**src/rtl/demux8_slice.sv**
```systemverilog
// demux8_slice: 1-to-8 valid/ready demultiplexer with a one-entry buffer per channel.
// A broadcast beat is written to all eight channels once every channel can take it.
module demux8_slice #(
  parameter int DATA_WIDTH = 32
) (
  input  logic                    clk,
  input  logic                    rst_n,
  input  logic                    in_valid,
  output logic                    in_ready,
  input  logic [2:0]              in_sel,
  input  logic                    in_bcast,
  input  logic [DATA_WIDTH-1:0]   in_data,
  output logic [7:0]              out_valid,
  input  logic [7:0]              out_ready,
  output logic [8*DATA_WIDTH-1:0] out_data,
  output logic                    busy
);

  logic [7:0]                 full_q;
  logic [7:0]                 full_d;
  logic [7:0][DATA_WIDTH-1:0] buf_q;
  logic [7:0][DATA_WIDTH-1:0] buf_d;
  logic                       busy_q;
  logic                       busy_d;

  logic [7:0] free_s;
  logic [7:0] drain_s;
  logic [7:0] target_s;
  logic [7:0] write_s;
  logic       sel_free_s;
  logic       in_ready_s;
  logic       accept_s;

  // Next-state: a channel is free when empty or being drained this cycle,
  // which lets a single-entry buffer sustain one beat per cycle.
  always_comb begin
    free_s  = ~full_q | out_ready;
    drain_s = full_q & out_ready;
    if (in_bcast) begin
      target_s   = 8'hFF;
      sel_free_s = &free_s;
    end else begin
      target_s   = 8'h01 << in_sel;
      sel_free_s = free_s[in_sel];
    end
    in_ready_s = rst_n & sel_free_s;
    accept_s   = in_valid & in_ready_s;
    if (accept_s) begin
      write_s = target_s;
    end else begin
      write_s = 8'h00;
    end
    full_d = (full_q & ~drain_s) | write_s;
    buf_d  = buf_q;
    for (int i = 0; i < 8; i++) begin
      if (write_s[i]) begin
        buf_d[i] = in_data;
      end else begin
        buf_d[i] = buf_q[i];
      end
    end
    busy_d = |full_d;
  end

  // State registers; reset discards any buffered beats immediately.
  always_ff @(posedge clk or negedge rst_n) begin
    if (!rst_n) begin
      full_q <= 8'h00;
      buf_q  <= '0;
      busy_q <= 1'b0;
    end else begin
      full_q <= full_d;
      buf_q  <= buf_d;
      busy_q <= busy_d;
    end
  end

  assign in_ready  = in_ready_s;
  assign out_valid = full_q;
  assign out_data  = buf_q;
  assign busy      = busy_q;

endmodule

```
**config.mk**
```make
export PLATFORM = ihp-sg13g2
export DESIGN_NAME = demux8_slice
export DESIGN_NICKNAME = d
export VERILOG_FILES = /design/src/rtl/demux8_slice.sv
export SDC_FILE = /design/constraint.sdc
export NUM_CORES = 1
export LEC_CHECK = 0
export ABC_CLOCK_PERIOD_IN_PS = 1800
export BUFFER_PORTS_ARGS = -buffer_cell sg13g2_buf_2
export CAP_MARGIN = 5
export CORE_MARGIN = 24
export CORE_UTILIZATION = 48
export CTS_CLUSTER_SIZE = 7
export DETAILED_ROUTE_END_ITERATION = 10
export GPL_TIMING_DRIVEN = 0
export HOLD_SLACK_MARGIN = 0.06
export MAX_ROUTING_LAYER = Metal4
export PLACE_DENSITY = 0.75
export SETUP_SLACK_MARGIN = 0.02
export SLEW_MARGIN = 15
export SYNTH_ARGS = -nofsm -noshare
export SYNTH_HDL_FRONTEND = slang
export SYNTH_SLANG_ARGS = --single-unit
```
**constraint.sdc**
```tcl
create_clock -name clk -period 1.8 [get_ports clk]
set_clock_uncertainty 0.15 [all_clocks]
set_input_delay 0.54 -clock clk [delete_from_list [all_inputs] [get_ports clk]]
set_output_delay 0.54 -clock clk [all_outputs]
set_load 0.005 [all_outputs]
```
* Yosys cells after proc, flatten, opt, wreduce, memory -nomap -nowiden *
Cells that the tools add are included.

cells by class
  $add $sub $neg = 0
  multipliers = 0
  div/mod/pow operators = 0
  order comparisons = 1
  eq/ne operators = 0
  shift operators = 1
  multiplexer cells = 5
  bitwise logic cells = 8
  reduce and logical (&&, ||, !) cells = 2

operators with widths
  cell                   count
  $and A8 B8 Y8          2
  $mux W8                2
  $not A8 Y8             2
  $or A8 B8 Y8           2
  $reduce_and A8 Y1      1
  $reduce_or A8 Y1       1
  $shl A1 B3 Y8 const A  1
  $lt A3 B4 Y1 const B   1
  $bmux W1 S3            1
  $and A1 B1 Y1          2
  $mux W1                2

word-level totals
  register bits after elaboration = 265
  bits in latches = 0
  memory bits (writable) = 0
  memory bits (read-only) = 0
  input bits = 47
  output and inout port bits = 266
  logic and storage cells = 27
  memories = 0

* Longest topological paths before layout *
Gate-level depths: netlist (run 1).

  depth after elaboration = 10
  gate-level depth with buffers = 9
  mapped depth without buffers = 6

* Worst setup path before layout (run 1) *
Ideal clock, no wire load.

  path kind = in2reg
  from = input port out_ready[6]
  to = register buf_q (netlist bit out_data[34])
  setup time = 0.122 ns
  data arrival time = 1.522 ns
  data required time = 1.528 ns
  slack = 0.006 ns
  stages on the path = 9
  buffers on the path = 3
  path through = nand2b_2 > a221oi_1 > nand3b_1 > and3_1 > buf_4 > o21ai_1 > buf_4 > buf_8 > mux2_1

between the ends
  cells in the longest elaborated chain, start to end = 7
  elaborated cells between the ends (all ways) = 8
  classes of those cells = 4 x mux; 3 x bitwise; 1 x reduce/logical

RTL lines
  what                           line  text
  from (decl)                    14    input logic [7:0] out_ready,
  $or A8 B8 Y8 *                 37    free_s = ~full_q | out_ready;
  $bmux W1 S3                    44    sel_free_s = free_s[in_sel];
  $mux W1 (implied by the code)  44
  $mux W1 *                      39    if (in_bcast) begin
  $and A1 B1 Y1 *                46    in_ready_s = rst_n & sel_free_s;
  $and A1 B1 Y1 *                47    accept_s = in_valid & in_ready_s;
  $mux W8 *                      48    if (accept_s) begin
  to (signal assigned)           73    buf_q <= buf_d;
  to (decl)                      21    logic [7:0][DATA_WIDTH-1:0] buf_q;

Mark *: on every way between the ends. The rest lies on a longest branch, timed or not. The select of a mux whose other input is x is not followed.
A chain may end at the register's enable or synchronous reset.

* Final worst setup path (run 1) *
  from = input port in_sel[1]
  to = output port in_ready

between the ends
  cells in the longest elaborated chain, start to end = 4

RTL lines
  what                           line  text
  from (decl)                    10    input logic [2:0] in_sel,
  $bmux W1 S3                    44
  $mux W1 (implied by the code)  44
  $mux W1                        39
  $and A1 B1 Y1                  46
  to (decl)                      9     output logic in_ready,

Every way passes these cells. The select of a mux whose other input is x is not followed.

==> results.yml, run 1 <==
status:
  outcome: "complete, but fails checks"
  failed_checks: "negative setup slack"
detailed_routing:
  route.layer.metal2.wl_mm: 23.90
  viasPerCell: 6.006
  wl_metal4_microns: 758
  wl_metal3_mm: 22.99
  first_iter_violations: 341
  drc: 0
  via_count: 6655
  firstDrtPassIters: 4
  ant_nets: 0
  wl_mm: 47.64
  routedWlPerCell_microns: 43.00
pwr:
  vdd_drop_max_mv: 15.82
  power_leakage_nw: 1104
  power_mw: 22.41
  power.density_nw_per_um2: 832.8
synth:
  synthTopCellsByArea: "dfrbpq_1 67%, mux2_1 24%, buf_8 5.0%"
  syn_area_per_cell_sq_um: 30.25
  synth_cell_types: 26
  synth_flop_cell: "dfrbpq_1"
  synth_top_area_share_pct: 66.55
  netlist_area_sq_um: 19510
  yosysTopAreaCell: "dfrbpq_1"
  syn_nets: 692
  yosysMostFrequentCell: "dfrbpq_1"
  synth_common_cells: "265 x dfrbpq_1, 254 x mux2_1, 41 x buf_8"
  yosys_warnings: 1
  yosysSeqAreaShare_pct: 66.55
  ys_ff_latch: 265
  syn_inst: 645
timing:
  hold_viol_final: 0
  final-setup-viol-count: 156
  finalCritPeriodShare_pct: 105.2
  slew-limit-headroom_pct: 89.50
  finalSetupTns_ps: -1613
  worst_slew_pin_slew_ps: 263.3
  setup_slack_ps: -92.92
  min_period_ps: 1893
  max_freq_mhz: 528.3
  drv_fanout: 0
  rsz0062_at_grt: "true"
  slew_violations: 0
final_layout:
  design_area_sq_um: 26910
  fin_cells: 1108
  area_delta_synth_final_pct: 37.95
  layout-drive-gt1-share_pct: 42.96
  fillers: 1577
  finalNetCount: 1154
  diodes: 0
critical_path:
  reg2reg_setup_slack_ps: 130
  crit_path_max_fanout: 5
  reg2reg_from: "out_valid[7]"
  cp_num_buf_inv: 2
  crit_chain: "buf_8 > nor2_1 > a22oi_1 > nand3b_1 > nand2_1 > nor2_1 > buf_2"
  critPathSlowestCell: "nor2_1"
  critPathRequiredTime_ps: 1110
  worstSetupPathType: "in2out"
  max_stage_delay_ps: 170
  arrival_ps: 1200
  worst_r2r_endpoint: "out_data[51]"
  rr_worst_depth: 12
  crit_family: "simple AND/OR/NAND/NOR gates"
  crit_path_start_kind: "primary input"
  critPathCaptureType: "output pin"
  worst_path_most_repeated_cell: "nor2_1"
grt:
  grt_pass1_wl_mm: 65.22
  overflow: 0
  grt_pass1_vias: 7303
  grt_util_all_layers_pct: 13.28
  grt_max_degree: 9
  grt_antenna_before_repair: 0
die:
  die_area_sq_um: 62300
  tap-cell-count: 0
  start_util_pct: 49.23
  die_x_microns: 249.6
  core_sq_um: 39630
  dieHeight_microns: 249.6
  row_count: 52
  io_pins: 313
clock_tree:
  cts_tree: "built"
  clockBufferDepth: 3
  htreeDepth: 3
  cts.sinks: 265
  root_buffer: "buf_8"
  clk_latency_ps: 300
  path_clk_slew_ps: 20
  cts_buffers: 47
placement:
  dpl.hpwl_mm: 36.02
  place_inst: 997
  port_buffers: 280
  place_area_sq_um: 22570
  pre_cts_ws_ps: -1282
  gp_congestion: 0.7470
hold_path:
  min_from: "out_valid[4]"
  min_path_cells: 2
  holdPathEnd: "out_valid[4]"
  min_path_type: "reg2reg"
job:
  cap_violations: 0
[logic make-up (layout without fill, tap and decap cells)]
group                  count (synthesis)  count (layout)  share of synthesized area (%)
buffers and inverters                 67             530                          6.687
muxes                                256             256                          23.83
AOI/OAI and AO/OA                     15              15                         0.7995
DFF                                  265             265                          66.55
and+or+nand+nor                       42              42                          2.139
[worst register-to-register path, delay by kind of cell, from the launching register on]
family | cells | stage delay (ps)
AO/OA/AOI/OAI | 2 | 180
flip-flops | 1 | 180
AND/OR/NAND/NOR | 3 | 310
multiplexers | 1 | 160
buffers and inverters | 6 | 580
[through the flow]
step,utilization [%],hold slack (ps)
after global routing,67.91,170.4
after CTS,63.66,150.0
after detailed placement,56.96,141.6
after global placement,55.64,143.4
final,67.91,152.1
after floorplan,-,132.4
[registers in the layout (all words and copies together), names as in the netlist]
| register | flops |
|---|---|
| out_valid | 8 |
| busy | 1 |
| out_data | 256 |
[metal layers]
layer,vias to the layer above,part of all wire (%),track usage [%]
Metal1,3395,-,-
Metal2,3188,50,21.93
Metal3,72,48,16.92
Metal4,0,1.6,0
Metal5,-,0,-
[how the worst max path moves through the flow]
stage	start	depth (start not counted)	slack (ps)	end
2_1_floorplan	out_ready[6]	9	10	out_data[34]
3_3_place_gp	rst_n	6	-2740	out_data[7]
6_report	in_sel[1]	7	-90	in_ready
5_1_grt	in_sel[0]	7	-150	in_ready
4_1_cts	in_sel[0]	7	-80	in_ready
3_5_place_dp	rst_n	11	-1280	out_data[5]
[report_power, final]
part | internal, mW | switching, mW | total (mW)
Clock | 3.58 | 1.77 | 5.35
Sequential | 11.4 | 0.917 | 12.3
Combinational | 2.91 | 1.81 | 4.72
Total | 17.9 | 4.50 | 22.4
[layout make-up]
type,instances,area (sq um),area share [%]
sequential,265,12980,48.24
clock inverter,1,5.443,0.02023
clock buffer,49,2027,7.531
buffer,64,1764,6.553
multi-input combinational,313,5249,19.51
inverter,3,18.14,0.06742
timing repair buffer,413,4866,18.08
[what timing repair did]
action,CTS,global route
hold buffers,0,0
setup endpoints to repair,274,193
setup buffers,14,51
gates cloned,0,0
pin swaps,10,8
gates resized for setup,88,86
[cells in the final DEF, fill, tap and decap left out, types with 2 or more instances in the layout]
master | netlist | layout
nand4_1 | 2 | 2
nand2_1 | 9 | 8
mux2_1 | 254 | 254
nor2_1 | 4 | 3
nand2b_2 | 6 | 8
a21oi_1 | 7 | 7
nor2b_2 | 1 | 3
a221oi_1 | 2 | 2
a22oi_1 | 2 | 2
and2_1 | 3 | 2
buf_4 | 21 | 17
buf_1 | 2 | 70
mux2_2 | 2 | 2
nand2b_1 | 9 | 7
o21ai_1 | 3 | 3
buf_2 | 0 | 295
inv_1 | 2 | 3
buf_8 | 41 | 60
nor2_2 | 1 | 2
buf_16 | 0 | 84
dfrbpq_1 | 265 | 265
nand3b_1 | 2 | 2
No activity file was read; power rests on OpenSTA's default activity.
==> run 2, diff against run 1 <==
==> constraint.sdc (replaced) <==
create_clock -name clk -period 1.8 [get_ports clk]
set_clock_uncertainty 0.15 [all_clocks]
set_input_delay 0.36 -clock clk [delete_from_list [all_inputs] [get_ports clk]]
set_output_delay 0.36 -clock clk [all_outputs]
set_load 0.005 [all_outputs]
==> run 2 against run 1 <==
  * Maximum frequency up 11%
  * Register-to-register slack about the same
  * Count of clock-buffer cells in the layout unchanged
  * Final area down 7.7%
  * Critical path type is now in2reg
  * The flow now finishes without violations
  * Critical endpoint is now out_data[22]
  * Sequential power about the same
  * Combinational power down 6.1%
  * Worst setup slack better by 190 ps
  * Routed wire length down 5.8%
  * Global-route usage down 0.40 points
==> results.yml, run 2 (synthesized netlist as in run 1, its figures left out) <==
placement:
  dpl.hpwl_mm: 35.56
  pre_cts_ws_ps: -897.0
  port_buffers: 280
  place_inst: 997
  gp_congestion: 0.7587
clock_tree:
  root_buffer: "buf_8"
  clk_latency_ps: 300
  path_clk_slew_ps: 30
  clockBufferDepth: 3
  cts_buffers: 47
  cts.sinks: 265
  cts_tree: "built"
  htreeDepth: 3
hold_path:
  holdPathEnd: "out_data[18]"
  min_path_cells: 2
  min_path_type: "in2reg"
  min_from: "in_data[18]"
pwr:
  vdd_drop_max_mv: 12.95
  power_mw: 22.07
  intPower_mw: 17.68
  seqPwrFrac_pct: 55.7
  swShare_pct: 19.87
  p_sw_mw: 4.385
  clock_power_share_pct: 24.2
  comb_power_share_pct: 20.1
  power.density_nw_per_um2: 888.3
  power_leakage_nw: 1174
final_layout:
  fin_cells: 1054
  diodes: 0
  ff_latch_area_sq_um: 12980
  area_delta_synth_final_pct: 27.35
  finalNetCount: 1100
  largest_reg_flops: 256
  multi_input_area_sq_um: 5222
  fillers: 1761
  layout-drive-gt1-share_pct: 41.08
  final_common_cell: "buf_2"
  fin_util_pct: 62.70
  final_cell_mix: "292 x buf_2, 265 x dfrbpq_1, 254 x mux2_1"
detailed_routing:
  via_count: 6398
  first_iter_violations: 301
  firstDrtPassIters: 4
  routedWlPerCell_microns: 42.58
  wl_mm: 44.88
  viasPerCell: 6.070
  drc: 0
  ant_nets: 0
timing:
  slew-limit-headroom_pct: 89.84
  slew_violations: 0
  max_freq_mhz: 587.7
  drv_fanout: 0
  hold_viol_final: 0
  min_period_ps: 1702
  rsz0062_at_grt: "false"
  worst_slew_pin_slew_ps: 254.7
  holdWs_ps: 107.3
  setup_slack_ps: 98.36
  final-setup-viol-count: 0
  finalCritPeriodShare_pct: 94.54
critical_path:
  worst_r2r_endpoint: "out_data[184]"
  reg2reg_setup_slack_ps: 120
  critPathCaptureType: "flop"
  crit_path_max_fanout: 8
  max_stage_delay_ps: 200
  crit_family: "buffers and inverters"
  critPathSlowestCell: "mux2_1"
  crit_path_start_kind: "primary input"
  worstSetupPathType: "in2reg"
  cp_num_buf_inv: 5
  arrival_ps: 1720
  crit_chain: "buf_2 > nor2b_1 > a221oi_1 > nand3b_1 > buf_1 > nand3_1 > nor2_2 > buf_8 > buf_8 > buf_2 > mux2_1"
  reg2reg_from: "out_valid[0]"
  critPathRequiredTime_ps: 1820
  rr_worst_depth: 10
grt:
  grt_util_all_layers_pct: 12.88
  overflow: 0
  grt_pass1_vias: 7192
  grt_pass1_wl_mm: 63.06
  grt_antenna_before_repair: 0
  grt_max_degree: 9
job:
  cap_violations: 0
die:
  io_pins: 313
  dieHeight_microns: 249.6
  die_area_sq_um: 62300
  die_x_microns: 249.6
  core_sq_um: 39630
  tap-cell-count: 0
  row_count: 52
  start_util_pct: 49.23
status:
  outcome: "finished clean"
## run 2: area by class of cell
class / count / area share, %
Sequential cell: 265 / 52.25
Multi-Input combinational cell: 313 / 21.02
Timing Repair Buffer: 359 / 13.26
Clock buffer: 49 / 8.157
Buffer: 64 / 5.214
Clock inverter: 1 / 0.02191
Inverter: 3 / 0.07303
## run 2: worst max-delay path by stage
| stage | start | endpoint | slack (ps) | depth (start not counted) |
|---|---|---|---|---|
| floorplan | out_ready[6] | out_data[34] | 190 | 9 |
| global placement | rst_n | out_data[8] | -2690 | 6 |
| detailed placement | rst_n | out_data[18] | -900 | 10 |
| CTS | rst_n | out_data[152] | 30 | 11 |
| global route | out_valid[2] | out_data[170] | 4 | 10 |
| finish | in_sel[1] | out_data[22] | 100 | 11 |
## run 2: metal layers
metal   wire (microns)  up-vias  global-route usage, %  share of wire, %
Metal1               -     3296                      -                 -
Metal2           22080     3020                  21.14                49
Metal3           22060       82                  16.51                49
Metal4             740        0                      0               1.6
Metal5               0        -                      -                 0
## run 2: repair_timing
item	4_1_cts	5_1_grt
resized for setup	28	14
endpoints found under the setup margin	263	179
gates cloned	0	0
setup buffers	3	5
pin swaps	1	5
endpoints found under the hold margin	0	0
hold buffers	0	0
## run 2: stage by stage
stage	TNS, ps	cell area, sq um
2_1_floorplan	0	19510
3_3_place_gp	-1219500	22050
3_5_place_dp	-165430	22570
4_1_cts	0	24710
5_1_grt	0	24840
6_report	0	24840
## run 2: power groups by stage
| stage | registers (mW) | clock network, mW | logic, mW |
|---|---|---|---|
| 2_1_floorplan | 12.2 | 0 | 1.64 |
| 3_3_place_gp | 12.4 | 0 | 4.36 |
| 3_5_place_dp | 12.3 | 0 | 4.48 |
| 4_1_cts | 12.3 | 5.35 | 4.48 |
| 5_1_grt | 12.5 | 5.58 | 4.78 |
| 6_report | 12.3 | 5.33 | 4.43 |
==> run 3, diff against run 2 <==
--- a/config.mk
+++ b/config.mk
@@ -16,6 +16,7 @@
 export HOLD_SLACK_MARGIN = 0.06
 export MAX_ROUTING_LAYER = Metal4
 export PLACE_DENSITY = 0.75
+export REMOVE_ABC_BUFFERS = 1
 export SETUP_SLACK_MARGIN = 0.02
 export SLEW_MARGIN = 15
 export SYNTH_ARGS = -nofsm -noshare
==> run 3 against run 2 <==
  * Utilization down 1.4 points
  * Count of clock-buffer cells in the layout unchanged
  * Sequential share of layout area up 1.2 points
  * Sequential cell count unchanged
  * Die area stayed put
  * Clock power about the same
  * Power fell by 0.26%
  * Final area shrank 2.2%
  * Global-route usage up 0.23 points
  * Via count rose by 2.3%
  * Register-to-register slack lost 20 ps
  * Worst hold slack improved by 16 ps
  * Critical endpoint is now in_ready
==> results.yml, run 3 (synthesized netlist as in run 1, its figures left out) <==
timing:
  hold_viol_final: 0
  drv_fanout: 0
  final-setup-viol-count: 0
  finalCritPeriodShare_pct: 96.61
  rsz0062_at_grt: "true"
  finalSetupTns_ps: 0
  min_period_ps: 1739
  worst_slew_pin_slew_ps: 246.8
  slew_violations: 0
  slew-limit-headroom_pct: 90.16
  setup_slack_ps: 61.10
  max_freq_mhz: 575.1
  holdWs_ps: 123.5
hold_path:
  min_path_type: "in2reg"
detailed_routing:
  viasPerCell: 6.297
  wl_mm: 46.06
  ant_nets: 0
  first_iter_violations: 288
  routedWlPerCell_microns: 44.33
  firstDrtPassIters: 4
  drc: 0
  via_count: 6543
status:
  outcome: "finished clean"
die:
  row_count: 52
  tap-cell-count: 0
  core_sq_um: 39630
  die_x_microns: 249.6
  die_area_sq_um: 62300
  start_util_pct: 49.23
  dieHeight_microns: 249.6
  io_pins: 313
grt:
  grt_antenna_before_repair: 0
  grt_pass1_vias: 7184
  grt_max_degree: 9
  grt_pass1_wl_mm: 64.47
  grt_util_all_layers_pct: 13.11
  overflow: 0
pwr:
  power_leakage_nw: 1197
  power_mw: 22.01
  power.density_nw_per_um2: 905.7
  vdd_drop_max_mv: 9.590
job:
  cap_violations: 0
clock_tree:
  root_buffer: "buf_8"
  hold_buffers: 0
  htreeDepth: 3
  path_clk_slew_ps: 20
  cts_tree: "built"
  clk_latency_ps: 300
  clockBufferDepth: 3
  cts_buffers: 47
  cts.sinks: 265
critical_path:
  critPathRequiredTime_ps: 1290
  arrival_ps: 1230
  crit_path_max_fanout: 3
  worstSetupPathType: "reg2out"
  crit_path_start_kind: "flop"
  max_stage_delay_ps: 200
  crit_chain: "nand2b_2 > a221oi_1 > nand3b_1 > buf_1 > nand2_2 > nor2_2 > buf_2"
  critPathSlowestCell: "a221oi_1"
  critPathCaptureType: "output pin"
final_layout:
  final_common_cell: "buf_2"
  fin_cells: 1039
  layout-drive-gt1-share_pct: 40.81
  largest_reg_flops: 256
  design_area_sq_um: 24300
  area_delta_synth_final_pct: 24.57
  fin_util_pct: 61.33
  diodes: 0
  final_cell_mix: "315 x buf_2, 265 x dfrbpq_1, 254 x mux2_1"
  finalNetCount: 1085
placement:
  port_buffers: 312
  place_inst: 980
  dpl.hpwl_mm: 35.38
  pre_cts_ws_ps: -1567
  gp_congestion: 0.7441
  place_area_sq_um: 21680
==> run 3: changes by cell type in the layout (fill, tap and decap cells not counted) <==
cell / change
buf_2: +23
nor2_2: +1
nand2b_1: -1
and3_1: -1
and3_2: +1
buf_1: -2
nand2_1: -1
nor2_1: -1
nand2_2: +1
nand2b_2: +1
buf_4: -11
buf_8: -25
==> run 3: report_power, final <==
part,switching (mW),internal [mW]
Sequential,0.900,11.4
Combinational,1.72,2.63
Clock,1.76,3.58
Total,4.38,17.6
==> run 3: routing by layer <==
metal   vias to the layer above  routed length (microns)  track usage, %
Metal5                        -                        0               -
Metal4                        0                      732          0.1396
Metal3                       84                    21780           15.78
Metal2                     3207                    23550           22.69
Metal1                     3252                        -               -
==> run 3: final cells by class <==
class | instances | area [sq um]
clock buffer | 49 | 2027
clock inverter | 1 | 5.443
fill | 1770 | 15320
inverter | 3 | 18.14
multi-input combinational | 313 | 5235
sequential | 265 | 12980
timing repair buffer | 408 | 4035
==> run 3: final timing paths <==
path                         startpoint             to  slack [ps]  depth (start not counted)
min in group asynchronous         rst_n   out_data[88]         290                          2
max                        out_valid[6]       in_ready          60                          7
max reg2reg                out_valid[6]   out_data[60]         100                          8
min                        out_ready[3]   out_valid[3]         120                          3
min reg2reg                out_valid[3]   out_valid[3]         150                          2
max in group asynchronous         rst_n  out_data[108]         440                          5
==> run 3: worst max-delay path, delay by kind of cell (launching register included) <==
kind	cells	cell delay, ps
AND/OR/NAND/NOR	4	330
AO/OA/AOI/OAI	1	200
buffers and inverters	2	200
flip-flops	1	180
==> run 3: repair_timing <==
item,in CTS,in global routing
setup endpoints to repair,266,199
gates resized for setup,84,23
setup buffers,5,6
pin swaps,2,3
